**config.mk**
```make
export PLATFORM = ihp-sg13g2
export DESIGN_NAME = analog_stim_player_flat
export DESIGN_NICKNAME = d
export VERILOG_FILES = /design/src/rtl/analog_stim_player_if.sv /design/src/rtl/analog_stim_player.sv /design/src/flat_wrapper.sv
export SDC_FILE = /design/constraint.sdc
export NUM_CORES = 1
export LEC_CHECK = 0
export BUFFER_PORTS_ARGS = -buffer_cell sg13g2_buf_2
export CAP_MARGIN = 20
export CORE_MARGIN = 18
export CORE_UTILIZATION = 58
export DETAILED_ROUTE_END_ITERATION = 8
export PLACE_DENSITY = 0.82
export SLEW_MARGIN = 20
export SYNTH_ARGS = -nofsm -noshare
export SYNTH_HDL_FRONTEND = slang
export SYNTH_SLANG_ARGS = --single-unit
```
**constraint.sdc**
```tcl
create_clock -name emu_clk -period 3.2 [get_ports emu_clk]
set_clock_uncertainty 0.2 [all_clocks]
set_input_delay 0.64 -clock emu_clk [delete_from_list [all_inputs] [get_ports emu_clk]]
set_output_delay 0.64 -clock emu_clk [all_outputs]
set_load 0.02 [all_outputs]
```
**src/rtl/analog_stim_player_if.sv**
```systemverilog
// Handshake and playback bus between a stimulus source and analog_stim_player.
// The master drives the samples and controls; the slave returns the stimulus outputs.
interface analog_stim_player_if #(
  parameter int WIDTH = 25,
  parameter int PER_W = 16
);
  logic [WIDTH-1:0] wr_data;
  logic             wr_valid;
  logic             wr_ready;
  logic             start;
  logic             stop;
  logic             loop;
  logic [PER_W-1:0] period;
  logic [WIDTH-1:0] v_out;
  logic             v_out_stb;
  logic             busy;
  logic             done;

  modport master (
    output wr_data, wr_valid, start, stop, loop, period,
    input  wr_ready, v_out, v_out_stb, busy, done
  );

  modport slave (
    input  wr_data, wr_valid, start, stop, loop, period,
    output wr_ready, v_out, v_out_stb, busy, done
  );
endinterface

```
**src/rtl/analog_stim_player.sv**
```systemverilog
// Buffered sample player: plays loaded samples into an analog model at a programmable rate.
// Define STIM_LOOP_EN to compile in looped (indefinite replay) playback.
module analog_stim_player #(
  parameter int WIDTH = 25,
  parameter int DEPTH = 16,
  parameter int PER_W = 16
) (
  input  logic                 emu_clk,
  input  logic                 emu_rst_n,
  analog_stim_player_if.slave  bus
);
  localparam int          AW   = (DEPTH > 1) ? $clog2(DEPTH) : 1;
  localparam logic [AW:0] FULL = (AW+1)'(DEPTH);
  localparam logic [AW:0] ONE  = (AW+1)'(1);

  typedef enum logic {IDLE, RUN} state_t;
  state_t r_state, w_next;

  logic [WIDTH-1:0] r_mem [DEPTH];
  logic [AW-1:0]    r_wr_ptr, r_rd_ptr, r_first_ptr;
  logic [AW:0]      r_count, r_len_q, r_pop_cnt;
  logic [PER_W-1:0] r_tick, r_per_q;
  logic [WIDTH-1:0] r_v_out;
  logic             r_stb, r_done, r_loop_q;
  logic             w_start, w_pop, w_wr, w_loop_start, w_wrap, w_drain;

`ifdef STIM_LOOP_EN
  assign w_loop_start = bus.loop;
`else
  assign w_loop_start = 1'b0;
`endif

  assign bus.wr_ready  = (r_count < FULL) && !((r_state == RUN) && r_loop_q);
  assign bus.v_out     = r_v_out;
  assign bus.v_out_stb = r_stb;
  assign bus.busy      = (r_state == RUN);
  assign bus.done      = r_done;

  assign w_wr    = bus.wr_valid && bus.wr_ready;
  assign w_start = (r_state == IDLE) && bus.start && (r_count != '0);
  assign w_pop   = (r_state == RUN) && (r_tick == '0) && !bus.stop;
  assign w_drain = w_pop && !r_loop_q;
  assign w_wrap  = r_loop_q && (r_pop_cnt == (r_len_q - ONE));

  always_ff @(posedge emu_clk or negedge emu_rst_n) begin
    if (!emu_rst_n) r_state <= IDLE;
    else            r_state <= w_next;
  end

  // A draining pop only ends playback when no write refills the last slot on the same edge.
  always_comb begin
    w_next = r_state;
    case (r_state)
      IDLE: if (w_start) w_next = RUN;
      RUN: begin
        if (bus.stop)                                   w_next = IDLE;
        else if (w_drain && (r_count == ONE) && !w_wr)  w_next = IDLE;
      end
      default: w_next = IDLE;
    endcase
  end

  always_ff @(posedge emu_clk) begin
    if (w_wr) r_mem[r_wr_ptr] <= bus.wr_data;
  end

  always_ff @(posedge emu_clk or negedge emu_rst_n) begin
    if (!emu_rst_n) begin
      r_wr_ptr    <= '0;
      r_rd_ptr    <= '0;
      r_first_ptr <= '0;
      r_count     <= '0;
      r_len_q     <= '0;
      r_pop_cnt   <= '0;
      r_tick      <= '0;
      r_per_q     <= '0;
      r_v_out     <= '0;
      r_stb       <= 1'b0;
      r_done      <= 1'b0;
      r_loop_q    <= 1'b0;
    end else begin
      r_stb  <= w_pop;
      r_done <= (r_state == RUN) && (w_next == IDLE);
      if (w_wr) r_wr_ptr <= r_wr_ptr + 1'b1;
      if (w_start) begin
        r_tick      <= '0;
        r_per_q     <= bus.period;
        r_len_q     <= r_count;
        r_first_ptr <= r_rd_ptr;
        r_pop_cnt   <= '0;
        r_loop_q    <= w_loop_start;
      end else if (w_pop) begin
        r_v_out <= r_mem[r_rd_ptr];
        r_tick  <= r_per_q;
        if (w_wrap) begin
          r_rd_ptr  <= r_first_ptr;
          r_pop_cnt <= '0;
        end else begin
          r_rd_ptr  <= r_rd_ptr + 1'b1;
          r_pop_cnt <= r_pop_cnt + ONE;
        end
      end else if ((r_state == RUN) && !bus.stop) begin
        r_tick <= r_tick - 1'b1;
      end
      if (w_wr && !w_drain)      r_count <= r_count + ONE;
      else if (!w_wr && w_drain) r_count <= r_count - ONE;
    end
  end
endmodule

```
**src/flat_wrapper.sv**
```systemverilog
// flat-port wrapper written by rule: the top's interface ports become plain ports
module analog_stim_player_flat 
#(
  parameter int WIDTH = 25,
  parameter int DEPTH = 16,
  parameter int PER_W = 16
)
  (emu_clk, emu_rst_n, bus_wr_data, bus_wr_valid, bus_start, bus_stop, bus_loop, bus_period, bus_wr_ready, bus_v_out, bus_v_out_stb, bus_busy, bus_done);
  analog_stim_player_if #(.WIDTH(WIDTH), .PER_W(PER_W)) bus_i ();
  input  logic emu_clk;
  input  logic emu_rst_n;
  input wire logic [$bits(bus_i.wr_data)-1:0] bus_wr_data;
  input wire logic [$bits(bus_i.wr_valid)-1:0] bus_wr_valid;
  input wire logic [$bits(bus_i.start)-1:0] bus_start;
  input wire logic [$bits(bus_i.stop)-1:0] bus_stop;
  input wire logic [$bits(bus_i.loop)-1:0] bus_loop;
  input wire logic [$bits(bus_i.period)-1:0] bus_period;
  output wire logic [$bits(bus_i.wr_ready)-1:0] bus_wr_ready;
  output wire logic [$bits(bus_i.v_out)-1:0] bus_v_out;
  output wire logic [$bits(bus_i.v_out_stb)-1:0] bus_v_out_stb;
  output wire logic [$bits(bus_i.busy)-1:0] bus_busy;
  output wire logic [$bits(bus_i.done)-1:0] bus_done;
  assign bus_i.wr_data = bus_wr_data;
  assign bus_i.wr_valid = bus_wr_valid;
  assign bus_i.start = bus_start;
  assign bus_i.stop = bus_stop;
  assign bus_i.loop = bus_loop;
  assign bus_i.period = bus_period;
  assign bus_wr_ready = bus_i.wr_ready;
  assign bus_v_out = bus_i.v_out;
  assign bus_v_out_stb = bus_i.v_out_stb;
  assign bus_busy = bus_i.busy;
  assign bus_done = bus_i.done;
  analog_stim_player #(.WIDTH(WIDTH), .DEPTH(DEPTH), .PER_W(PER_W)) u_core (.emu_clk(emu_clk), .emu_rst_n(emu_rst_n), .bus(bus_i));
endmodule
```
==> impl_metrics.csv, run 1 <==
group,metric,value,unit
grt,number_of_antenna_violations_at_the_first_check_in_global_routing,0,
sta,transition_time_at_the_pin_with_the_least_slew_margin,0.829,ns
critical_path,worst-path-max-fanout,8,
sta,final_hold_viol_count,0,
grt,grt_pass1_vias,13800,
critical_path,worst_r2r_startpoint,"u_core.r_count[4]",
outcome,outcome,"finished, violations left",
detailed_routing,detailedRoute.firstIterationViolations,608,
critical_path,worst_ep_arrival_time,2.28,ns
synth,synth_warnings,1,
power,switching_share,19.4,%
detailed_routing,metal4RoutedLength,1200,um
sta,min_period_over_period,69.1,%
detailed_routing,antenna_violating_nets_post_route,0,
synth,netlist_area,0.0396,mm2
synth,post-synth-top-area-cell,"sg13g2_dfrbpq_1",
synth,commonest_cells_in_the_netlist,"473 x sg13g2_dfrbpq_1, 420 x sg13g2_mux2_1, 104 x sg13g2_mux4_1, 76 x sg13g2_buf_1, 47 x sg13g2_a22oi_1",
clock_tree,cts_made_buffers,77,
detailed_routing,drt_drc_violations_left,0,
floorplan,num_io_pins,76,
detailed_routing,via_per_inst,6.32,
placed_design,preCtsSetupSlack,0.606,ns
floorplan,core_region_area,0.0670,mm2
clock_tree,path_clk_slew,0.02,ns
outcome,failed_checks,"max-fanout violations",
power,power_switching,4.32,mW
worst_hold_path,whs_path_depth,1,
sta,fanout_violations,1,
final_layout,drive_above_1_share,9.43,%
grt,first_pass_grt_wire_length,104000,um
clock_tree,clock-root-buffer,"sg13g2_buf_8",
critical_path,worst_setup_path_start_kind,"primary input",
worst_hold_path,holdCritPathClass,"register to register",
clock_tree,htree_num_levels,4,
placed_design,dpl.hpwl,49000,um
synth,synthMostInstantiatedCell,"sg13g2_dfrbpq_1",
sta,timing.final.crit_period,2.21,ns
clock_tree,cts_repair_resize_count,0,
power,post-layout-total-power,22.3,mW
floorplan,floorplan.tapcells,0,
synth,post_synth_num_cell_types,35,
power,vdd.ir_drop.worst,6.34,mV
sta,post-route-worst-setup-slack,0.989,ns
clock_tree,cts_hold_buffers,0,
synth,flop_and_latch_count_out_of_synthesis,473,
placed_design,gp_congestion,0.474,
grt,groute.usage.overall,10.0,%
floorplan,start_util,59.1,%
power,combinationalPowerShare,20.1,%
worst_hold_path,timing.hold.worst_endpoint,"u_core.r_count[3]",
clock_tree,max-clock-path-buffers,3,
detailed_routing,firstDrtPassIters,4,
floorplan,fp.dieW,297,um
final_layout,nFillCells,2664,
detailed_routing,wirelength,68000,um
synth,synth_flop_cell,"sg13g2_dfrbpq_1",
final_layout,area_growth_syn_to_layout,16.6,%
detailed_routing,detailroute.via_count,12700,
clock_tree,clk-insertion-delay-late,0.40,ns
final_layout,antenna-diode-count,0,
synth,synth_cells,1442,
sta,timing.final.setup_violations,0,
sta,unrepaired_setup_endpoints_after_global_routing,"false",
final_layout,fin_nets,2057,
clock_tree,post_cts.repair.setup_buffers,0,
sta,slew_violations,0,
detailed_routing,metal3_wirelength,29800,um
critical_path,worstPathRequired,3.27,ns
grt,grt-ovfl-total,0,
floorplan,placementRows,68,
power,static-leakage-power,1670,nW
worst_hold_path,hold_path.startpoint,"u_core.r_count[3]",
synth,synth_top_cells_by_area,"sg13g2_dfrbpq_1 58%, sg13g2_mux2_1 19%, sg13g2_mux4_1 10%, sg13g2_buf_8 1.9%, sg13g2_buf_1 1.4%",
flow_run,drv_cap,0,
critical_path,worst_r2r_endpoint,"u_core.r_mem[7][9]",
clock_tree,clock-sinks,473,
power,power_frac_clock,24.6,%
detailed_routing,avgRoutedWirePerCell,33.7,um
synth,yosysTopAreaCellShare,58.5,%
sta,max_freq,452,MHz
final_layout,core_occupancy_in_the_finished_layout,68.9,%
clock_tree,cts_tree,"built",
synth,post_synthesis_average_cell_area,27.5,um2
critical_path,r2r_setup_slack,1.13,ns
power,ratio_of_total_power_to_cell_area,483,mW/mm2
critical_path,timing.setup.critical_path_class,"primary input to register",
detailed_routing,wl_metal2,36900,um
floorplan,die_y,297,um
sta,relative_slew_margins,67.0,%
floorplan,die_area,0.0884,mm2
synth,ys_seq_area_share,58.5,%
critical_path,r2r_cells,5,
critical_path,critical_path.endpoint_type,"register",
sta,timing.setup.tns,0,ns
grt,pin_count_of_the_biggest_net_entering_global_routing,17,
placed_design,numPortBuffers,74,
power,power.share.sequential,55.3,%
power,internal-power,18.0,mW
[through the flow]
step                      cell area, um2  std cells  hold WS, ns
final                              46200       2014       0.0946
after global routing               46200       2014        0.115
after CTS                          46200       2014       0.0986
after detailed placement           42500       1931       0.0922
after global placement             42500       1931       0.0807
after floorplan                    42500       1841       0.0647
[registers in the layout, summed over array words and instances, names as in the netlist]
signal,cells
u_core.bus.v_out_stb,1
u_core.r_rd_ptr,4
u_core.r_per_q,16
u_core.bus.done,1
u_core.r_mem,400
u_core.bus.busy,1
u_core.r_count,5
u_core.r_wr_ptr,4
u_core.bus.v_out,25
u_core.r_tick,16
[power by group through the flow]
stage	Sequential, mW	Combinational, mW	Clock [mW]
floorplan	12.0	3.81	0
global placement	12.3	4.31	0
detailed placement	12.4	4.41	0
CTS	12.3	4.47	5.50
global route	12.5	4.78	5.72
finish	12.3	4.48	5.48
[cells in the final DEF (no fill, tap or decap), drive strengths merged]
master  netlist  layout
xnor2        11      11
and3          1       1
nand3        15      15
nor3          5       5
nand4         3       3
a221oi        2       2
or4           4       4
mux4        104     104
buf         174     346
inv           7       8
a22oi        47      47
o21ai        25      25
or2          12      12
a21oi        30      30
or3           5       5
nand2        16      16
nand2b        7       7
nor2b        10      10
nor2         30      30
nand3b        4       4
a21o         22      22
mux2        420     420
tiehi         1     400
nor4          6       6
dfrbpq      473     473
and2          8       8
[cells by family (layout without fill, tap and decap cells)]
group / after synthesis / in the layout / share of synthesized area (%)
AO/OA/AOI/OAI: 126 / 126 / 3.33
buffers and inverters: 181 / 354 / 5.55
multiplexers: 524 / 524 / 29.2
AND/OR/NAND/NOR: 126 / 126 / 2.97
XOR/XNOR: 11 / 11 / 0.403
other: 1 / 400 / 0.0183
flip-flops: 473 / 473 / 58.5
[critical path: stages]
cell,delay (ns)
sg13g2_buf_2,0.07
sg13g2_nor2b_2,0.17
sg13g2_nand3_1,0.27
sg13g2_nor2_1,0.61
sg13g2_buf_4,0.33
sg13g2_mux2_1,0.18
[routing by layer]
metal | part of all wire, % | track usage, %
Metal2 | 54 | 25.0
Metal4 | 1.8 | 0.0871
Metal5 | 0.010 | 0
Metal3 | 44 | 15.9
[cell type report]
class	count	area, um2	share of cell area (%)
repair buffers	264	2120	4.60
tie cells	400	2900	6.28
inverters	7	50.8	0.110
clock inverters	1	5.44	0.0118
multi-input cells	787	14200	30.8
flip-flops and latches	473	23200	50.2
clock buffers	82	3700	8.01
[how the worst max path moves through the flow]
stage | start | end | slack (ns) | cells past startpoint
global placement | bus_wr_valid | u_core.r_mem[7][8] | 0.63 | 6
CTS | bus_wr_valid | u_core.r_mem[7][15] | 1.00 | 6
floorplan | bus_stop | u_core.r_rd_ptr[2] | 1.42 | 9
global route | bus_wr_valid | u_core.r_mem[7][13] | 0.91 | 6
detailed placement | bus_wr_valid | u_core.r_mem[7][9] | 0.61 | 6
finish | bus_wr_valid | u_core.r_mem[7][9] | 0.99 | 6
No activity file was read; power rests on OpenSTA's default activity.
==> run 2: changes to the inputs <==
--- a/config.mk
+++ b/config.mk
@@ -8,9 +8,9 @@
 export BUFFER_PORTS_ARGS = -buffer_cell sg13g2_buf_2
 export CAP_MARGIN = 20
 export CORE_MARGIN = 18
-export CORE_UTILIZATION = 58
+export CORE_UTILIZATION = 55
 export DETAILED_ROUTE_END_ITERATION = 8
-export PLACE_DENSITY = 0.82
+export PLACE_DENSITY = 0.81
 export SLEW_MARGIN = 20
 export SYNTH_ARGS = -nofsm -noshare
 export SYNTH_HDL_FRONTEND = slang
==> constraint.sdc (replaced) <==
create_clock -name emu_clk -period 1.8 [get_ports emu_clk]
set_clock_uncertainty 0.2 [all_clocks]
set_input_delay 0.36 -clock emu_clk [delete_from_list [all_inputs] [get_ports emu_clk]]
set_output_delay 0.36 -clock emu_clk [all_outputs]
set_load 0.02 [all_outputs]
==> run 2 against run 1 <==
Against the previous run:
- via count up 2.6%
- critical endpoint is now u_core.bus.v_out[13]
- worst setup slack worse by 0.88 ns
- sequential power up 78%
- clock power up 78%
- the flow still finishes with violations (max-fanout violations)
- largest cell class unchanged
- critical path type is now register to register
- flip-flop and latch count unchanged
- worst hold slack worse by 0.037 ns
- sequential share of layout area down 1.8 points
- wire length up 3.6%
- core utilization down 1.3 points
- largest power group unchanged
- power up 79%
==> impl_metrics.csv, run 2 (synthesis results as in run 1) <==
group,metric,value,unit
critical_path,worst-path-max-fanout,7,
floorplan,die_y,304,um
sta,timing.final.crit_period,1.69,ns
clock_tree,htree_num_levels,4,
clock_tree,clock-root-buffer,"sg13g2_buf_8",
final_layout,drive_above_1_share,12.8,%
power,power_frac_clock,24.4,%
clock_tree,cts_made_buffers,77,
clock_tree,clk-insertion-delay-late,0.40,ns
critical_path,worst_ep_arrival_time,1.77,ns
power,power.share.sequential,54.9,%
final_layout,area_growth_syn_to_layout,21.0,%
sta,min_period_over_period,93.9,%
clock_tree,cts_tree,"built",
detailed_routing,antenna_violating_nets_post_route,0,
sta,slew_violations,0,
detailed_routing,detailedRoute.firstIterationViolations,743,
grt,grt-ovfl-total,0,
sta,timing.final.setup_violations,0,
final_layout,mostFrequentLayoutCells,"473 x sg13g2_dfrbpq_1, 420 x sg13g2_mux2_1, 400 x sg13g2_tiehi",
floorplan,num_io_pins,76,
clock_tree,cts_repair_resize_count,0,
critical_path,worstPathRequired,1.88,ns
clock_tree,clock-sinks,473,
detailed_routing,firstDrtPassIters,5,
final_layout,largest_register_ffs,400,
critical_path,critical_path.endpoint_type,"register",
floorplan,start_util,55.9,%
clock_tree,max-clock-path-buffers,3,
power,post-layout-total-power,40.0,mW
floorplan,placementRows,70,
outcome,outcome,"finished, violations left",
sta,fanout_violations,1,
grt,first_pass_grt_wire_length,108000,um
power,static-leakage-power,1850,nW
power,internal-power,32.2,mW
sta,transition_time_at_the_pin_with_the_least_slew_margin,0.651,ns
floorplan,die_area,0.0927,mm2
sta,final_hold_viol_count,0,
placed_design,numPortBuffers,74,
grt,grt_pass1_vias,14200,
critical_path,worst_setup_path_start_kind,"register",
placed_design,dpl.hpwl,50000,um
detailed_routing,detailroute.via_count,13100,
clock_tree,path_clk_slew,0.02,ns
sta,timing.setup.tns,0,ns
flow_run,drv_cap,0,
final_layout,mostFrequentLayoutCell,"sg13g2_dfrbpq_1",
detailed_routing,drt_drc_violations_left,0,
detailed_routing,via_per_inst,6.27,
outcome,failed_checks,"max-fanout violations",
detailed_routing,wirelength,70400,um
grt,number_of_antenna_violations_at_the_first_check_in_global_routing,0,
grt,pin_count_of_the_biggest_net_entering_global_routing,17,
power,ratio_of_total_power_to_cell_area,834,mW/mm2
critical_path,timing.setup.critical_path_class,"register to register",
power,power_switching,7.79,mW
sta,max_freq,592,MHz
grt,groute.usage.overall,9.90,%
sta,relative_slew_margins,74.0,%
final_layout,antenna-diode-count,0,
placed_design,gp_congestion,0.481,
power,switching_share,19.5,%
final_layout,fin_nets,2125,
floorplan,fp.dieW,304,um
worst_hold_path,holdCritPathClass,"primary input to register",
floorplan,core_region_area,0.0709,mm2
sta,unrepaired_setup_endpoints_after_global_routing,"false",
detailed_routing,avgRoutedWirePerCell,33.8,um
power,combinationalPowerShare,20.7,%
final_layout,most_flop_heavy_register,"u_core.r_mem",
power,vdd.ir_drop.worst,11.6,mV
floorplan,floorplan.tapcells,0,
run 2: worst paths after layout:
| kind | start | endpoint | slack, ns | cells past startpoint |
|---|---|---|---|---|
| min in group asynchronous | emu_rst_n | u_core.bus.done | 0.09 | 1 |
| hold reg to reg | u_core.r_tick[4] | u_core.r_tick[4] | 0.10 | 2 |
| setup reg to reg | u_core.r_rd_ptr[3] | u_core.bus.v_out[13] | 0.11 | 5 |
| setup / recovery | u_core.r_rd_ptr[3] | u_core.bus.v_out[13] | 0.11 | 5 |
| max in group asynchronous | emu_rst_n | u_core.r_tick[8] | 0.92 | 3 |
| hold / removal | bus_stop | u_core.r_tick[12] | 0.06 | 4 |
run 2: worst max-delay path, cell delays in order, from the launching register on:
cell	delay [ns]
sg13g2_dfrbpq_1	0.21
sg13g2_nor2b_1	0.55
sg13g2_buf_8	0.23
sg13g2_a22oi_1	0.09
sg13g2_a21oi_1	0.17
sg13g2_a21o_1	0.12
run 2: repair_timing:
| item | in CTS | in global routing |
|---|---|---|
| hold buffers | 36 | 0 |
| hold endpoints to repair | 85 | 0 |
| endpoints found under the setup margin | 0 | 0 |
| setup buffers | 0 | 0 |
run 2: final cells by class:
cell class	count	area, um2
flip-flops and latches	473	23200
fillers	2844	22900
multi-input cells	787	14200
repair buffers	332	3880
clock buffers	82	3700
tie cells	400	2900
inverters	7	50.8
clock inverters	1	5.44
run 2: through the flow:
stage	hold slack (ns)	cells	worst slack, ns	area, um2	utilization [%]
2_1_floorplan	0.0647	1841	0.299	42500	-
3_3_place_gp	0.0799	1963	-0.0513	43700	61.6
3_5_place_dp	0.0818	1963	-0.113	43700	61.6
4_1_cts	0.0243	2082	0.133	48000	67.7
5_1_grt	0.0479	2082	0.0188	48000	67.7
6_report	0.0577	2082	0.111	48000	67.7
run 2: layer usage:
layer | routed length, um | up-vias | global-route usage [%] | share of wire, %
Metal5 | 121 | - | 0 | 0.17
Metal2 | 38700 | 6164 | 25.2 | 55
Metal4 | 1430 | 13 | 0.0645 | 2.0
Metal3 | 30100 | 233 | 15.3 | 43
Metal1 | - | 6644 | - | -
run 2: power groups by stage:
stage | clock, mW | combinational (mW) | sequential [mW]
after floorplan | 0 | 6.77 | 21.4
after global placement | 0 | 7.90 | 21.8
after detailed placement | 0 | 8.10 | 22.0
after CTS | 9.78 | 8.28 | 21.9
after global routing | 10.2 | 8.84 | 22.2
final | 9.75 | 8.27 | 21.9
